==> src/rtl/tx_packet_framer_if.sv <==
//============================================================================
// Module      : tx_packet_framer_if
// Description : Signal bundle for tx_packet_framer. Carries the producer
//               word handshake (tag, data_in, data_avail, data_accept,
//               flush) and the tx FIFO write port (wdata, winc, wfull).
//               master : producer + FIFO side (testbench / top level)
//               slave  : framer side
// Revision    : 1.0 - initial release
//============================================================================
`default_nettype none

interface tx_packet_framer_if;
    logic [7:0]  tag;
    logic [15:0] data_in;
    logic        data_avail;
    logic        data_accept;
    logic        flush;
    logic [7:0]  wdata;
    logic        winc;
    logic        wfull;

    modport master (
        output tag, data_in, data_avail, flush, wfull,
        input  data_accept, wdata, winc
    );

    modport slave (
        input  tag, data_in, data_avail, flush, wfull,
        output data_accept, wdata, winc
    );
endinterface

`default_nettype wire

==> src/rtl/tx_packet_framer.sv <==
//============================================================================
// Module      : tx_packet_framer
// Description : Transmit-direction packet framer. Collects 16-bit words
//               from a producer and writes framed byte packets into the
//               write side of the tx FIFO:
//                 SYNC_BYTE, tag, seq, {msb, lsb} x count, count, checksum
//               checksum is the XOR of every byte after SYNC_BYTE up to and
//               including count.
// Ports       : clk   - system clock
//               rst   - synchronous active-high reset
//               bus   - producer handshake + tx FIFO write port (slave)
//               busy  - high whenever the framer is not idle
//               seq   - sequence number of the current/next packet
// Revision    : 1.0 - initial release
//============================================================================
`default_nettype none

module tx_packet_framer #(
    parameter logic [7:0] SYNC_BYTE = 8'hA5,
    parameter int         BURST_LEN = 4,
    parameter int         CNT_W     = 8
) (
    input  wire logic            clk,
    input  wire logic            rst,
    tx_packet_framer_if.slave    bus,
    output logic                 busy,
    output logic [7:0]           seq
);

    localparam logic [CNT_W-1:0] c_burst = CNT_W'(BURST_LEN);
    localparam logic [CNT_W-1:0] c_one   = CNT_W'(1);

    typedef enum logic [3:0] {
        S_IDLE  = 4'd0,
        S_SYNC  = 4'd1,
        S_TAG   = 4'd2,
        S_SEQ   = 4'd3,
        S_MSB   = 4'd4,
        S_LSB   = 4'd5,
        S_WAIT  = 4'd6,
        S_COUNT = 4'd7,
        S_CSUM  = 4'd8
    } state_t;

    state_t           r_state;
    state_t           w_state_nxt;

    logic [15:0]      r_word;
    logic [7:0]       r_tag;
    logic [7:0]       r_seq;
    logic [7:0]       r_csum;
    logic [CNT_W-1:0] r_cnt;
    logic             r_accept;

    logic             w_latch;      // take data_in this edge
    logic             w_byte_state; // current state emits a byte
    logic             w_xsum;       // current byte is folded into checksum
    logic             w_winc;
    logic [7:0]       w_wdata;

    //------------------------------------------------------------------
    // State register
    //------------------------------------------------------------------
    always_ff @(posedge clk) begin
        if (rst) begin
            r_state <= S_IDLE;
        end else begin
            r_state <= w_state_nxt;
        end
    end

    //------------------------------------------------------------------
    // Next state and byte outputs. Byte states only advance on a cycle
    // where the FIFO accepts the byte, so wdata stays stable under
    // backpressure.
    //------------------------------------------------------------------
    always_comb begin
        w_state_nxt  = r_state;
        w_latch      = 1'b0;
        w_byte_state = 1'b0;
        w_xsum       = 1'b0;
        w_wdata      = 8'h00;

        case (r_state)
            S_IDLE: begin
                if (bus.data_avail) begin
                    w_latch     = 1'b1;
                    w_state_nxt = S_SYNC;
                end
            end
            S_SYNC: begin
                w_byte_state = 1'b1;
                w_wdata      = SYNC_BYTE;
                if (!bus.wfull) w_state_nxt = S_TAG;
            end
            S_TAG: begin
                w_byte_state = 1'b1;
                w_xsum       = 1'b1;
                w_wdata      = r_tag;
                if (!bus.wfull) w_state_nxt = S_SEQ;
            end
            S_SEQ: begin
                w_byte_state = 1'b1;
                w_xsum       = 1'b1;
                w_wdata      = r_seq;
                if (!bus.wfull) w_state_nxt = S_MSB;
            end
            S_MSB: begin
                w_byte_state = 1'b1;
                w_xsum       = 1'b1;
                w_wdata      = r_word[15:8];
                if (!bus.wfull) w_state_nxt = S_LSB;
            end
            S_LSB: begin
                w_byte_state = 1'b1;
                w_xsum       = 1'b1;
                w_wdata      = r_word[7:0];
                if (!bus.wfull) begin
                    w_state_nxt = (r_cnt == c_burst) ? S_COUNT : S_WAIT;
                end
            end
            S_WAIT: begin
                // A new word wins over a simultaneous flush.
                if (bus.data_avail) begin
                    w_latch     = 1'b1;
                    w_state_nxt = S_MSB;
                end else if (bus.flush) begin
                    w_state_nxt = S_COUNT;
                end
            end
            S_COUNT: begin
                w_byte_state = 1'b1;
                w_xsum       = 1'b1;
                w_wdata      = 8'(r_cnt);
                if (!bus.wfull) w_state_nxt = S_CSUM;
            end
            S_CSUM: begin
                w_byte_state = 1'b1;
                w_wdata      = r_csum;
                if (!bus.wfull) w_state_nxt = S_IDLE;
            end
            default: begin
                w_state_nxt = S_IDLE;
            end
        endcase

        w_winc = w_byte_state && !bus.wfull;
    end

    //------------------------------------------------------------------
    // Datapath registers
    //------------------------------------------------------------------
    always_ff @(posedge clk) begin
        if (rst) begin
            r_word   <= 16'h0000;
            r_tag    <= 8'h00;
            r_seq    <= 8'h00;
            r_csum   <= 8'h00;
            r_cnt    <= '0;
            r_accept <= 1'b0;
        end else begin
            r_accept <= w_latch;

            if (w_latch) begin
                r_word <= bus.data_in;
                if (r_state == S_IDLE) begin
                    // First word opens a new packet.
                    r_tag  <= bus.tag;
                    r_csum <= 8'h00;
                    r_cnt  <= c_one;
                end else begin
                    r_cnt  <= r_cnt + c_one;
                end
            end else if (w_winc && w_xsum) begin
                r_csum <= r_csum ^ w_wdata;
            end

            if (w_winc && (r_state == S_CSUM)) begin
                r_seq <= r_seq + 8'h01;
            end
        end
    end

    assign bus.data_accept = r_accept;
    assign bus.wdata       = w_wdata;
    assign bus.winc        = w_winc;
    assign busy            = (r_state != S_IDLE);
    assign seq             = r_seq;

endmodule

`default_nettype wire

==> src/flat_wrapper.sv <==
// flat-port wrapper written by rule: the top's interface ports become plain ports
module tx_packet_framer_flat 
#(
    parameter logic [7:0] SYNC_BYTE = 8'hA5,
    parameter int         BURST_LEN = 4,
    parameter int         CNT_W     = 8
)
  (clk, rst, busy, seq, bus_tag, bus_data_in, bus_data_avail, bus_flush, bus_wfull, bus_data_accept, bus_wdata, bus_winc);
  tx_packet_framer_if bus_i ();
  input  wire logic clk;
  input  wire logic rst;
  output logic busy;
  output logic [7:0] seq;
  input wire logic [$bits(bus_i.tag)-1:0] bus_tag;
  input wire logic [$bits(bus_i.data_in)-1:0] bus_data_in;
  input wire logic [$bits(bus_i.data_avail)-1:0] bus_data_avail;
  input wire logic [$bits(bus_i.flush)-1:0] bus_flush;
  input wire logic [$bits(bus_i.wfull)-1:0] bus_wfull;
  output wire logic [$bits(bus_i.data_accept)-1:0] bus_data_accept;
  output wire logic [$bits(bus_i.wdata)-1:0] bus_wdata;
  output wire logic [$bits(bus_i.winc)-1:0] bus_winc;
  assign bus_i.tag = bus_tag;
  assign bus_i.data_in = bus_data_in;
  assign bus_i.data_avail = bus_data_avail;
  assign bus_i.flush = bus_flush;
  assign bus_i.wfull = bus_wfull;
  assign bus_data_accept = bus_i.data_accept;
  assign bus_wdata = bus_i.wdata;
  assign bus_winc = bus_i.winc;
  tx_packet_framer #(.SYNC_BYTE(SYNC_BYTE), .BURST_LEN(BURST_LEN), .CNT_W(CNT_W)) u_core (.clk(clk), .rst(rst), .bus(bus_i), .busy(busy), .seq(seq));
endmodule
==> config.mk <==
export PLATFORM = ihp-sg13g2
export DESIGN_NAME = tx_packet_framer_flat
export DESIGN_NICKNAME = d
export VERILOG_FILES = /design/src/rtl/tx_packet_framer_if.sv /design/src/rtl/tx_packet_framer.sv /design/src/flat_wrapper.sv
export SDC_FILE = /design/constraint.sdc
export NUM_CORES = 1
export LEC_CHECK = 0
export BUFFER_PORTS_ARGS = -buffer_cell sg13g2_buf_2
export CAP_MARGIN = 30
export CELL_PAD_IN_SITES_DETAIL_PLACEMENT = 1
export CELL_PAD_IN_SITES_GLOBAL_PLACEMENT = 1
export CORE_ASPECT_RATIO = 1.25
export CORE_UTILIZATION = 46
export DETAILED_ROUTE_END_ITERATION = 8
export GPL_ROUTABILITY_DRIVEN = 0
export PLACE_DENSITY = 0.92
export SLEW_MARGIN = 30
export SYNTH_ARGS = -nofsm -noshare
export SYNTH_HDL_FRONTEND = slang
export SYNTH_SLANG_ARGS = --single-unit
==> constraint.sdc <==
create_clock -name clk -period 1.7 [get_ports clk]
set_input_delay 0.085 -clock clk [delete_from_list [all_inputs] [get_ports clk]]
set_output_delay 0.085 -clock clk [all_outputs]
set_load 0.02 [all_outputs]
# --- Word level (Yosys, flattened, before mapping) ---
# Cells that the tools add are included.
word_totals:
  regBits: 53
  inputBits: 29
  word_cells: 63
classes:
  add_sub_neg: 2
  bitwise_logic: 1
  eq_ne: 19
  reduce_logical: 13
  mux: 21
op_table:
  columns: ["cell", "n"]
  rows:
  - ["one-hot mux 8 bit (7 select lines)", 1]
  - ["two-way mux 4 bit", 10]
  - ["one-hot mux 4 bit (9 select lines)", 1]
  - ["two-way mux 8 bit", 4]
  - ["!= test 2 bit (second input constant)", 9]
  - ["adder 8 x 1 -> 8 bit (second input constant)", 2]
  - ["equality test 4 x 3 -> 1 bit (second input constant)", 4]
  - ["AND reduction 9 bit", 1]
  - ["equality test 4 x 2 -> 1 bit (second input constant)", 2]
  - ["equality test 8 x 3 -> 1 bit (second input constant)", 1]
  - ["XOR 8 bit", 1]
  - ["OR reduction 7 bit", 1]
  - ["two-way mux 1 bit", 5]
  - ["OR reduction 5 bit", 1]
  - ["equality test 4 x 1 -> 1 bit (second input constant)", 1]
  - ["equality test 4 bit (second input constant)", 1]
  - ["zero test 4 bit", 1]
  - ["AND reduction 2 bit", 2]
  - ["nonzero test 4 bit", 1]
  - ["logical AND 1 bit", 3]
  - ["!= test 3 bit (second input constant)", 1]
  - ["nonzero test 2 bit", 1]
  - ["OR reduction 2 bit", 1]
  - ["zero test 1 bit", 1]

# --- Depth between registers and ports, before layout ---
# Gate-level depths: netlist (run 1).
logic_depth:
  word_depth: 7
  depth_mapped: 8
  ltp_nobuf: 5

# --- Worst setup path after synthesis (run 1) ---
# OpenSTA, ideal clock, no wires.
synth_timing:
  path_kind: "flip-flop to flip-flop"
  start: "register u_core.r_state[1]"
  end: "register u_core.r_csum[7]"
  setup_slack_ns: 0.492
  required_time_ns: 1.578
  n_path_buf: 1
  arrival_ns: 1.086
  period_less_slack_ns: 1.208
  path_stages_with_launch: 7
  cell_sequence: "dfrbpq_1 > buf_8 > or2_1 > nor2_1 > a221oi_1 > a221oi_1 > mux2_1"
synth_between:
  elab_chain_cells: 7
synth_rtl:
  columns: ["element", "line_no", "source"]
  rows:
  - ["from (decl)", "tx_packet_framer.sv:45", "state_t r_state;"]
  - ["from (signal assigned)", "tx_packet_framer.sv:68", "r_state <= w_state_nxt;"]
  - ["equality test 4 x 1 -> 1 bit, or another cell as far along", "tx_packet_framer.sv:84", "case (r_state)"]
  - ["OR reduction 7 bit (no source line)", null, null]
  - ["two-way mux 1 bit", "tx_packet_framer.sv:84", null]
  - ["logical AND 1 bit", "tx_packet_framer.sv:147", "w_winc = w_byte_state && !bus.wfull;"]
  - ["logical AND 1 bit", "tx_packet_framer.sv:174", "end else if (w_winc && w_xsum) begin"]
  - ["nonzero test 2 bit (no source line)", null, null]
  - ["AND reduction 2 bit (no source line)", null, null]
  - ["to (signal assigned)", "tx_packet_framer.sv:175", "r_csum <= r_csum ^ w_wdata;"]
  - ["to (decl)", "tx_packet_framer.sv:51", "logic [7:0] r_csum;"]
# Parallel ways exist; a longest one is shown, timed or not. The select of a mux whose other input is x is not followed.
# A chain may end at the register's enable or synchronous reset.

# --- Worst setup path after layout (run 1) ---
layout_timing:
  start: "register u_core.r_state[2]"
  end: "output port bus_wdata[6]"
layout_between:
  elab_chain_cells: 2
layout_rtl:
  columns: ["element", "line_no", "source"]
  rows:
  - ["equality test 4 bit, or another cell as far along", "tx_packet_framer.sv:84", null]
  - ["one-hot mux 8 bit (7 select lines) *", "tx_packet_framer.sv:84", null]
  - ["to (decl)", "flat_wrapper.sv:20", "output wire logic [$bits(bus_i.wdata)-1:0] bus_wdata;"]
# Every way passes the cells marked *; elsewhere a longest branch is shown, timed or not.

==> results of run 1 <==
-- sequential cells by signal, summed over array words and instances (netlist names) --
| name | flops |
|---|---|
| u_core.r_state | 4 |
| u_core.r_csum | 8 |
| u_core.r_cnt | 8 |
| u_core.seq | 8 |
| u_core.r_word | 16 |
| u_core.r_tag | 8 |
| u_core.bus.data_accept | 1 |
-- repair_timing --
item | CTS | global route
resized for setup | 0 | 2
hold buffers | 1 | 2
endpoints found under the hold margin | 1 | 2
setup endpoints to repair | 0 | 2
-- cell families after synthesis --
group,synth area share
simple gates,0.261
compound gates,0.140
flops,0.454
buf+inv,0.0577
xor+xnor,0.0380
mux,0.0476
other cells,0.00127
-- worst min-delay path by stage --
| stage | startpoint | slack [ns] | end |
|---|---|---|---|
| after floorplan | bus_tag[0] | 0.19 | u_core.r_tag[0] |
| after global placement | bus_data_in[6] | 0.26 | u_core.r_word[6] |
| after global routing | bus_data_in[8] | 0.001 | u_core.r_word[8] |
| final | bus_data_in[15] | 0.01 | u_core.r_word[15] |
| after detailed placement | bus_data_in[15] | 0.26 | u_core.r_word[15] |
| after CTS | bus_data_in[6] | 0.0004 | u_core.r_word[6] |
-- metrics by stage --
step	instances	utilization	instance area [sq um]	power, W
after floorplan	424	-	6100	0.00262
after global placement	476	0.540	6490	0.00285
after detailed placement	476	0.540	6490	0.00289
after CTS	489	0.554	6650	0.00336
after global routing	491	0.557	6690	0.00353
final	491	0.557	6690	0.00335
-- cell usage after synthesis (5+ instances only) --
| master | count |
|---|---|
| nand2_1 | 64 |
| a221oi_1 | 11 |
| xnor2_1 | 6 |
| nor2_1 | 31 |
| nand3_1 | 10 |
| nand2b_1 | 6 |
| inv_1 | 12 |
| or2_1 | 6 |
| mux2_1 | 15 |
| nor2b_1 | 6 |
| dfrbpq_1 | 53 |
| buf_4 | 5 |
| xor2_1 | 9 |
| a21oi_1 | 36 |
| and3_1 | 8 |
| o21ai_1 | 15 |
| a22oi_1 | 12 |
| and2_1 | 15 |
| buf_1 | 15 |
-- area by class of cell --
cell class	count	area (sq um)
flip-flops and latches	53	2600
fillers	876	5330
multi-input cells	280	2790
repair buffers	81	706
inverters	12	65.3
tie cells	53	385
clock buffers	9	131
clock inverters	3	16.3
-- worst max-delay path, delay by kind of cell, from the launching register on --
kind,cells,cell delay (ns)
simple gates,1,0.12
buf+inv,3,0.45
compound gates,3,0.36
flops,1,0.26
-- metal layers --
metal   vias up  routed length (microns)  share of wire
Metal1     1499                        -              -
Metal2     1283                     6910           0.54
Metal3       84                     5100           0.40
Metal4        2                      732          0.057
Metal5        -                       24         0.0019
-- power breakdown --
part / switching [W] / total, W / internal, W
registers: 0.0000700 / 0.00194 / 0.00187
logic: 0.000572 / 0.000933 / 0.000361
clock network: 0.000272 / 0.000473 / 0.000201
-- cells in the final DEF (no fill, tap or decap), types with 3 or more instances in the layout --
cell           instances
buf_1                 28
xnor2_1                6
inv_1                 15
a221oi_1              11
nand3_1               10
nor2_1                31
o21ai_1               15
and2_1                15
tiehi                 53
buf_2                 50
nand4_1                4
nand3b_1               4
and3_1                 8
a21o_1                 4
nor4_1                 3
dfrbpq_1              53
nor2b_1                6
a21oi_1               36
nor3_1                 4
mux2_1                15
a22oi_1               12
nand2_1               64
buf_4                  9
xor2_1                 9
or2_1                  6
nand2b_1               6
dlygate4sd3_1          3
==> out/results.ini, run 1 <==
[die]
die_width_microns=135
fp.dieH_microns=160
rows=32
start_util=0.476
design.core.area_sq_um=12000
pin_count=48
dieArea_sq_um=21500
nWellTaps=0

[yosys]
synth_top_cell_by_area=dfrbpq_1
ys_types=34
synth_seq_area_share=0.454
ys_seq_elements=53
syn_area_per_cell_sq_um=15.4
synthesis.area_sq_um=5720
syn_inst=372
ys_warn_count=1
synth_top_area_frac=0.454
synthFlopType=dfrbpq_1
synth_area_leaders=dfrbpq_1, nand2_1, a21oi_1

[route]
drt-initial-drc-count=274
viasPerCell=5.84
drc=0
finalWirelength_mm=12.8
num_vias=2868
dr.pass1.iters=4
ant_nets=0
wl_per_cell_microns=26.0

[worst_setup_path]
crit_path_top_delay_cell=dfrbpq_1
cp-start-kind=flip-flop
cpPeakStageDelay_ns=0.26
path_max_fanout=8
cp.arrival_ns=1.44
r2r-start=u_core.r_state[0]
endpoint_kind=primary output
cp.required_ns=1.62
rrSetupSlack_ns=0.18
cp_cell_sequence=buf_1 -> buf_2 -> or2_1 -> o21ai_1 -> a221oi_1 -> o21ai_1 -> buf_2
crit_path_end=bus_wdata[6]
crit_start=u_core.r_state[2]
r2r_cells=8
path_class=reg -> out
r2r_end=u_core.r_csum[4]

[grt]
grtUsagemetal2=0.224
overflow=0
grt_use_metal4=0.00358
antenna_found_initial=0
grt_max_degree=9
grt_pass1_wl_mm=20.2
use_metal3=0.118
grt_pass1_vias=3059
grt.total_usage=0.0839
busiest_layer=Metal2

[timing]
hold_viol=0
setup_tns_ns=0
setup_viol=0
timing.fmax_mhz=657
tightest_slew_ns=0.383
period_needed_ns=1.52
slew_headroom=0.847
grt_setup_unrepaired=no
drv_fanout=0
fin_ws_ns=0.177
post-route-period-util=0.896
worst_hold_slack_ns=0.0135
drv_slew=0
finClkSkew_ns=0.00534

[clock_tree]
cts_buffer_depth=2
cts_setup_buffers=0
cts_tree=built
cts-htree-levels=3
cts.clk_slew.worst_paths_ns=0.05
clk_latency_ns=0.24
cts_buffers=9
cts.sinks=53
root_buffer=buf_4

[place]
io_buffer_count=47
pre_cts_ws_ns=0.133
place_hpwl_mm=10.4

[hold_path]
hold_depth=3
hold_path.class=in -> reg

[power_and_ir_drop]
p_per_area_nw_per_um2=501
peakVddDrop_mv=8.10
leakage_nw=301

[flow_run]
maxCapViolCount=0

[final_layout]
nets=519
layout-drive-gt1-share=0.132
insertedDiodeCount=0
area_delta_synth_final_pct=16.9

[outcome]
status=finished, final reports clean

No activity file was read; power rests on OpenSTA's default activity.
==> inputs of run 2 (changes only) <==
--- a/config.mk
+++ b/config.mk
@@ -13,7 +13,7 @@
 export CORE_UTILIZATION = 46
 export DETAILED_ROUTE_END_ITERATION = 8
 export GPL_ROUTABILITY_DRIVEN = 0
-export PLACE_DENSITY = 0.92
+export PLACE_DENSITY = 0.9
 export SLEW_MARGIN = 30
 export SYNTH_ARGS = -nofsm -noshare
 export SYNTH_HDL_FRONTEND = slang
==> run 2 against run 1 <==
Compared with the run above: cell count up 2.0%; critical path depth stayed put; flip-flop and latch count unchanged; sequential power is essentially flat; maximum frequency fell by 4.4%; worst hold slack better by 0.0028 ns; first-iteration DRC count down 39%; utilization grew 1.2 points; worst setup slack worse by 0.070 ns; clock power down 0.8%; critical endpoint is now bus_wdata[4]; highest routed layer unchanged.
==> out/results.ini, run 2 (synthesis gave the netlist of run 1 again) <==
[die]
nWellTaps=0  ; unchanged
die_width_microns=135  ; unchanged
design.core.area_sq_um=12000  ; unchanged
rows=32  ; unchanged
pin_count=48  ; unchanged
start_util=0.476  ; unchanged
fp.dieH_microns=160  ; unchanged
dieArea_sq_um=21500  ; unchanged

[route]
drc=0  ; unchanged
num_vias=2940  ; was 2,868
drt-initial-drc-count=168  ; was 274
wl_per_cell_microns=26.7  ; was 26.0 microns
wl_metal3_mm=5.10  ; about the same
dr.pass1.iters=4  ; unchanged
viasPerCell=5.87  ; was 5.84
finalWirelength_mm=13.4  ; was 12.8 mm
ant_nets=0  ; unchanged
route.metal4.wl_microns=705  ; was 732 microns
wl_metal2_mm=7.54  ; was 6.91 mm

[power_and_ir_drop]
leakage_nw=296  ; was 301 nW
p_per_area_nw_per_um2=496  ; was 501 nW/um^2
peakVddDrop_mv=3.34  ; was 8.10 mV

[clock_tree]
cts.clk_slew.worst_paths_ns=0.05  ; about the same
cts_tree=built  ; unchanged
cts_buffer_depth=2  ; unchanged
cts-htree-levels=3  ; unchanged
clk_latency_ns=0.24  ; about the same
root_buffer=buf_4  ; unchanged
cts_buffers=9  ; unchanged
cts.sinks=53  ; unchanged

[grt]
grt_pass1_wl_mm=20.2  ; about the same
grt_max_degree=9  ; unchanged
grt.total_usage=0.0853  ; was 0.0839
antenna_found_initial=0  ; unchanged
overflow=0  ; unchanged
grt_pass1_vias=3017  ; was 3,059

[timing]
drv_slew=0  ; unchanged
drv_fanout=0  ; unchanged
slew_headroom=0.866  ; was 0.847
setup_viol=0  ; unchanged
period_needed_ns=1.59  ; was 1.52 ns
post-route-period-util=0.937  ; was 0.896
setup_tns_ns=0  ; unchanged
grt_setup_unrepaired=no  ; unchanged
tightest_slew_ns=0.337  ; was 0.383 ns
hold_viol=0  ; unchanged
timing.fmax_mhz=628  ; was 657 MHz
finClkSkew_ns=0.00512  ; was 0.00534 ns

[place]
place_hpwl_mm=10.6  ; was 10.4 mm
post-place-cells=479  ; was 476
io_buffer_count=47  ; unchanged

[final_layout]
layout-drive-gt1-share=0.132  ; about the same
fill_cells=862  ; was 876
layout_commonest_cell=nand2_1  ; unchanged
top_register=u_core.r_word  ; unchanged
final_cell_mix=nand2_1, dfrbpq_1, tiehi  ; unchanged
post-route-util=0.569  ; was 0.557
insertedDiodeCount=0  ; unchanged
area_delta_synth_final_pct=19.5  ; was 16.9%
largest_reg_flops=16  ; unchanged
final_cells=501  ; was 491
nets=529  ; was 519

[worst_setup_path]
cp_cell_sequence=buf_2 -> buf_1 -> nand2_1 -> nor2_1 -> a22oi_1 -> o21ai_1 -> buf_2  ; was buf_1 -> buf_2 -> or2_1 -> o21ai_1 -> a221oi_1 -> o21ai_1 -> buf_2
rrSetupSlack_ns=0.20  ; was 0.18 ns
r2r-start=u_core.r_state[1]  ; was u_core.r_state[0]
critPathBufInv=3  ; unchanged
cp.arrival_ns=1.51  ; was 1.44 ns
crit_top_cell=buf_2
r2r_cells=7  ; was 8
cp_top_family=buffers and inverters  ; unchanged
cp.required_ns=1.62  ; about the same
crit_path_top_delay_cell=dfrbpq_1  ; unchanged
r2r_end=u_core.r_csum[4]  ; unchanged
cp-start-kind=flip-flop  ; unchanged
path_depth=7  ; unchanged
endpoint_kind=primary output  ; unchanged
cpPeakStageDelay_ns=0.26  ; about the same
path_max_fanout=8  ; unchanged
path_class=reg -> out  ; unchanged

[outcome]
status=finished, final reports clean  ; unchanged

[hold_path]
hold_end=u_core.r_tag[5]  ; was u_core.r_word[15]
worstHoldStart=bus_tag[5]  ; was bus_data_in[15]
hold_depth=3  ; unchanged
hold_path.class=in -> reg  ; unchanged

[flow_run]
maxCapViolCount=0  ; unchanged

==> run 2: tightest hold or removal path, delay by kind of cell <==
kind	cells	cell delay, ns
buffers and inverters	1	0.06
AOI/OAI and AO/OA	1	0.05
and+or+nand+nor	1	0.03
==> run 2: power breakdown <==
group	total [W]	switching [W]	internal, W
Clock	0.000469	0.000268	0.000201
Combinational	0.000973	0.000591	0.000382
Sequential	0.00195	0.0000726	0.00187
Total	0.00339	0.000932	0.00246
==> run 2: timing repair <==
| item | in CTS | in global routing |
|---|---|---|
| hold endpoints to repair | 0 | 10 |
| setup buffers | 0 | 0 |
| gates resized for setup | 0 | 1 |
| hold buffers | 0 | 10 |
| endpoints found under the setup margin | 0 | 3 |
==> run 2: worst max path at each step <==
stage,from,endpoint
floorplan,u_core.r_state[1],u_core.r_csum[7]
global placement,u_core.r_state[0],u_core.r_csum[0]
CTS,u_core.r_state[0],u_core.r_csum[7]
detailed placement,u_core.r_state[0],u_core.r_csum[7]
global route,u_core.r_state[1],bus_wdata[4]
finish,u_core.r_state[1],bus_wdata[4]
==> run 2: final cells by class <==
cell class                 instances  area [sq um]  area share
multi-input combinational        280          2800       0.410
inverter                          12          65.3     0.00955
clock buffer                       9           131      0.0191
tie                               53           385      0.0563
timing repair buffer              91           844       0.123
clock inverter                     3          16.3     0.00239
sequential                        53          2600       0.380
==> run 2: layer usage <==
layer	global-route usage	vias up	share of wire
Metal1	-	1519	-
Metal2	0.236	1326	0.56
Metal3	0.117	91	0.38
Metal4	0.000211	4	0.053
Metal5	0	-	0.0024
==> run 2: through the flow <==
stage          setup slack, ns  hold WS, ns  cell area [sq um]  total power (W)
6_report                 0.108       0.0163               6840          0.00339
5_1_grt                0.00472      0.00257               6840          0.00355
4_1_cts                  0.106      0.00217               6660          0.00337
3_5_place_dp             0.137        0.263               6520          0.00290
3_3_place_gp             0.163        0.256               6520          0.00287
2_1_floorplan            0.492        0.191               6100          0.00262
==> inputs of run 3 (changes only) <==
--- a/config.mk
+++ b/config.mk
@@ -7,7 +7,7 @@
 export LEC_CHECK = 0
 export BUFFER_PORTS_ARGS = -buffer_cell sg13g2_buf_2
 export CAP_MARGIN = 30
-export CELL_PAD_IN_SITES_DETAIL_PLACEMENT = 1
+export CELL_PAD_IN_SITES_DETAIL_PLACEMENT = 0
 export CELL_PAD_IN_SITES_GLOBAL_PLACEMENT = 1
 export CORE_ASPECT_RATIO = 1.25
 export CORE_UTILIZATION = 46
==> run 3 against run 2 <==
Compared with the run above: first-iteration DRC count decreased by 5.4%; via count decreased by 3.1%; sequential share of layout area increased by 0.52 points; die area unchanged; critical path type is now reg -> reg.
==> out/results.ini, run 3 (synthesis gave the netlist of run 1 again) <==
[worst_setup_path]
path_class=reg -> reg  ; was reg -> out
cp_top_family=simple AND/OR/NAND/NOR gates  ; was buffers and inverters
cp.arrival_ns=1.69  ; was 1.51 ns
path_max_fanout=8  ; unchanged
crit_path_top_delay_cell=nor4_1  ; was dfrbpq_1
cpPeakStageDelay_ns=0.35  ; was 0.26 ns
cp-start-kind=flip-flop  ; unchanged
cp.required_ns=1.82  ; was 1.62 ns
critPathBufInv=3  ; unchanged
endpoint_kind=flip-flop  ; was primary output
cp_cell_sequence=buf_1 -> buf_1 -> nor4_1 -> nand2_2 -> nand2_2 -> buf_1 -> nor2_1 -> mux2_1  ; was buf_2 -> buf_1 -> nand2_1 -> nor2_1 -> a22oi_1 -> o21ai_1 -> buf_2
crit_top_cell=buf_1  ; was buf_2

[die]
rows=32  ; unchanged
die_width_microns=135  ; unchanged
dieArea_sq_um=21500  ; unchanged
pin_count=48  ; unchanged
design.core.area_sq_um=12000  ; unchanged
nWellTaps=0  ; unchanged
start_util=0.476  ; unchanged
fp.dieH_microns=160  ; unchanged

[route]
finalWirelength_mm=11.7  ; was 13.4 mm
wl_metal2_mm=6.17  ; was 7.54 mm
viasPerCell=5.75  ; was 5.87
wl_metal3_mm=5.04  ; was 5.10 mm
num_vias=2850  ; was 2,940
wl_per_cell_microns=23.6  ; was 26.7 microns
dr.pass1.iters=4  ; unchanged
drt-initial-drc-count=159  ; was 168
drc=0  ; unchanged
ant_nets=0  ; unchanged
route.metal4.wl_microns=488  ; was 705 microns

[place]
io_buffer_count=47  ; unchanged
place_hpwl_mm=9.54  ; was 10.6 mm

[power_and_ir_drop]
peakVddDrop_mv=8.21  ; was 3.34 mV
power_w=0.00334  ; was 0.00339 W
comb_power_share=0.277  ; was 0.287
leakage_nw=355  ; was 296 nW
p_per_area_nw_per_um2=495  ; was 496 nW/um^2
p_switching_w=0.000893  ; was 0.000932 W
seqPwrFrac=0.582  ; was 0.575
sw_frac_of_total=0.267  ; was 0.275
intPower_w=0.00245  ; was 0.00246 W
power_frac_clock=0.141  ; was 0.138

[clock_tree]
cts_buffer_depth=2  ; unchanged
root_buffer=buf_4  ; unchanged
cts.sinks=53  ; unchanged
cts-htree-levels=3  ; unchanged
cts.clk_slew.worst_paths_ns=0.05  ; about the same
cts_buffers=9  ; unchanged
hold_buffers=1  ; was 0
cts_setup_buffers=0  ; unchanged
cts_tree=built  ; unchanged
clk_latency_ns=0.24  ; about the same
cts-resized-gates=0  ; unchanged

[timing]
tightest_slew_ns=0.374  ; was 0.337 ns
drv_fanout=0  ; unchanged
finClkSkew_ns=0.00823  ; was 0.00512 ns
setup_tns_ns=0  ; unchanged
hold_viol=0  ; unchanged
grt_setup_unrepaired=no  ; unchanged
period_needed_ns=1.57  ; was 1.59 ns
worst_hold_slack_ns=0.0156  ; was 0.0163 ns
drv_slew=0  ; unchanged
slew_headroom=0.851  ; was 0.866
timing.fmax_mhz=637  ; was 628 MHz
post-route-period-util=0.923  ; was 0.937
setup_viol=0  ; unchanged

[final_layout]
largest_reg_flops=16  ; unchanged
final_cell_mix=nand2_1, dfrbpq_1, tiehi  ; unchanged
insertedDiodeCount=0  ; unchanged
area_delta_synth_final_pct=17.9  ; was 19.5%
layout-drive-gt1-share=0.131  ; was 0.132
layout_commonest_cell=nand2_1  ; unchanged
nets=524  ; was 529
top_register=u_core.r_word  ; unchanged
fill_cells=687  ; was 862

[flow_run]
maxCapViolCount=0  ; unchanged

[grt]
antenna_found_initial=0  ; unchanged
grt_pass1_vias=2919  ; was 3,017
grt_max_degree=9  ; unchanged
grt_pass1_wl_mm=18.4  ; was 20.2 mm
overflow=0  ; unchanged
grt.total_usage=0.0762  ; was 0.0853

[outcome]
status=finished, final reports clean  ; unchanged

[hold_path]
hold_path.class=in -> reg  ; unchanged

[run 3: per-layer routing]
metal,up-vias,global-route usage,share of wire
Metal5,-,0,0
Metal4,0,0.00295,0.042
Metal3,71,0.115,0.43
Metal2,1268,0.195,0.53
Metal1,1511,-,-
[run 3: power by group through the flow]
stage	clock (W)	sequential [W]	combinational (W)
global placement	0	0.00197	0.000906
CTS	0.000493	0.00194	0.000915
detailed placement	0	0.00197	0.000911
global route	0.000537	0.00195	0.00102
floorplan	0	0.00194	0.000685
finish	0.000471	0.00194	0.000925
[run 3: final timing paths]
| check | from | endpoint | slack (ns) | depth (start not counted) |
|---|---|---|---|---|
| worst min-delay path | bus_tag[5] | u_core.r_tag[5] | 0.02 | 3 |
| worst max-delay path | u_core.r_state[0] | u_core.r_csum[4] | 0.13 | 8 |
| worst min register to register | u_core.r_word[9] | u_core.r_word[9] | 0.30 | 2 |
| worst max register to register | u_core.r_state[0] | u_core.r_csum[4] | 0.13 | 8 |
[run 3: area by class of cell]
class / count / area (sq um) / share of cell area
multi-input cells: 280 / 2790 / 0.414
flip-flops and latches: 53 / 2600 / 0.385
repair buffers: 86 / 762 / 0.113
tie cells: 53 / 385 / 0.0570
clock buffers: 9 / 131 / 0.0194
inverters: 12 / 65.3 / 0.00969
clock inverters: 3 / 16.3 / 0.00242
[run 3: worst register-to-register path: cells and delay by family (launching register included)]
kind	cells	stage delay [ns]
buf+inv	3	0.45
flops	1	0.23
mux	1	0.12
simple gates	4	0.64
[run 3: through the flow]
stage | setup WS (ns) | area (sq um) | cells | utilization
after floorplan | 0.492 | 6100 | 424 | -
after global placement | 0.163 | 6520 | 479 | 0.542
after detailed placement | 0.193 | 6520 | 479 | 0.542
after global routing | 0.0157 | 6740 | 496 | 0.561
after CTS | 0.161 | 6680 | 492 | 0.556
final | 0.130 | 6740 | 496 | 0.561
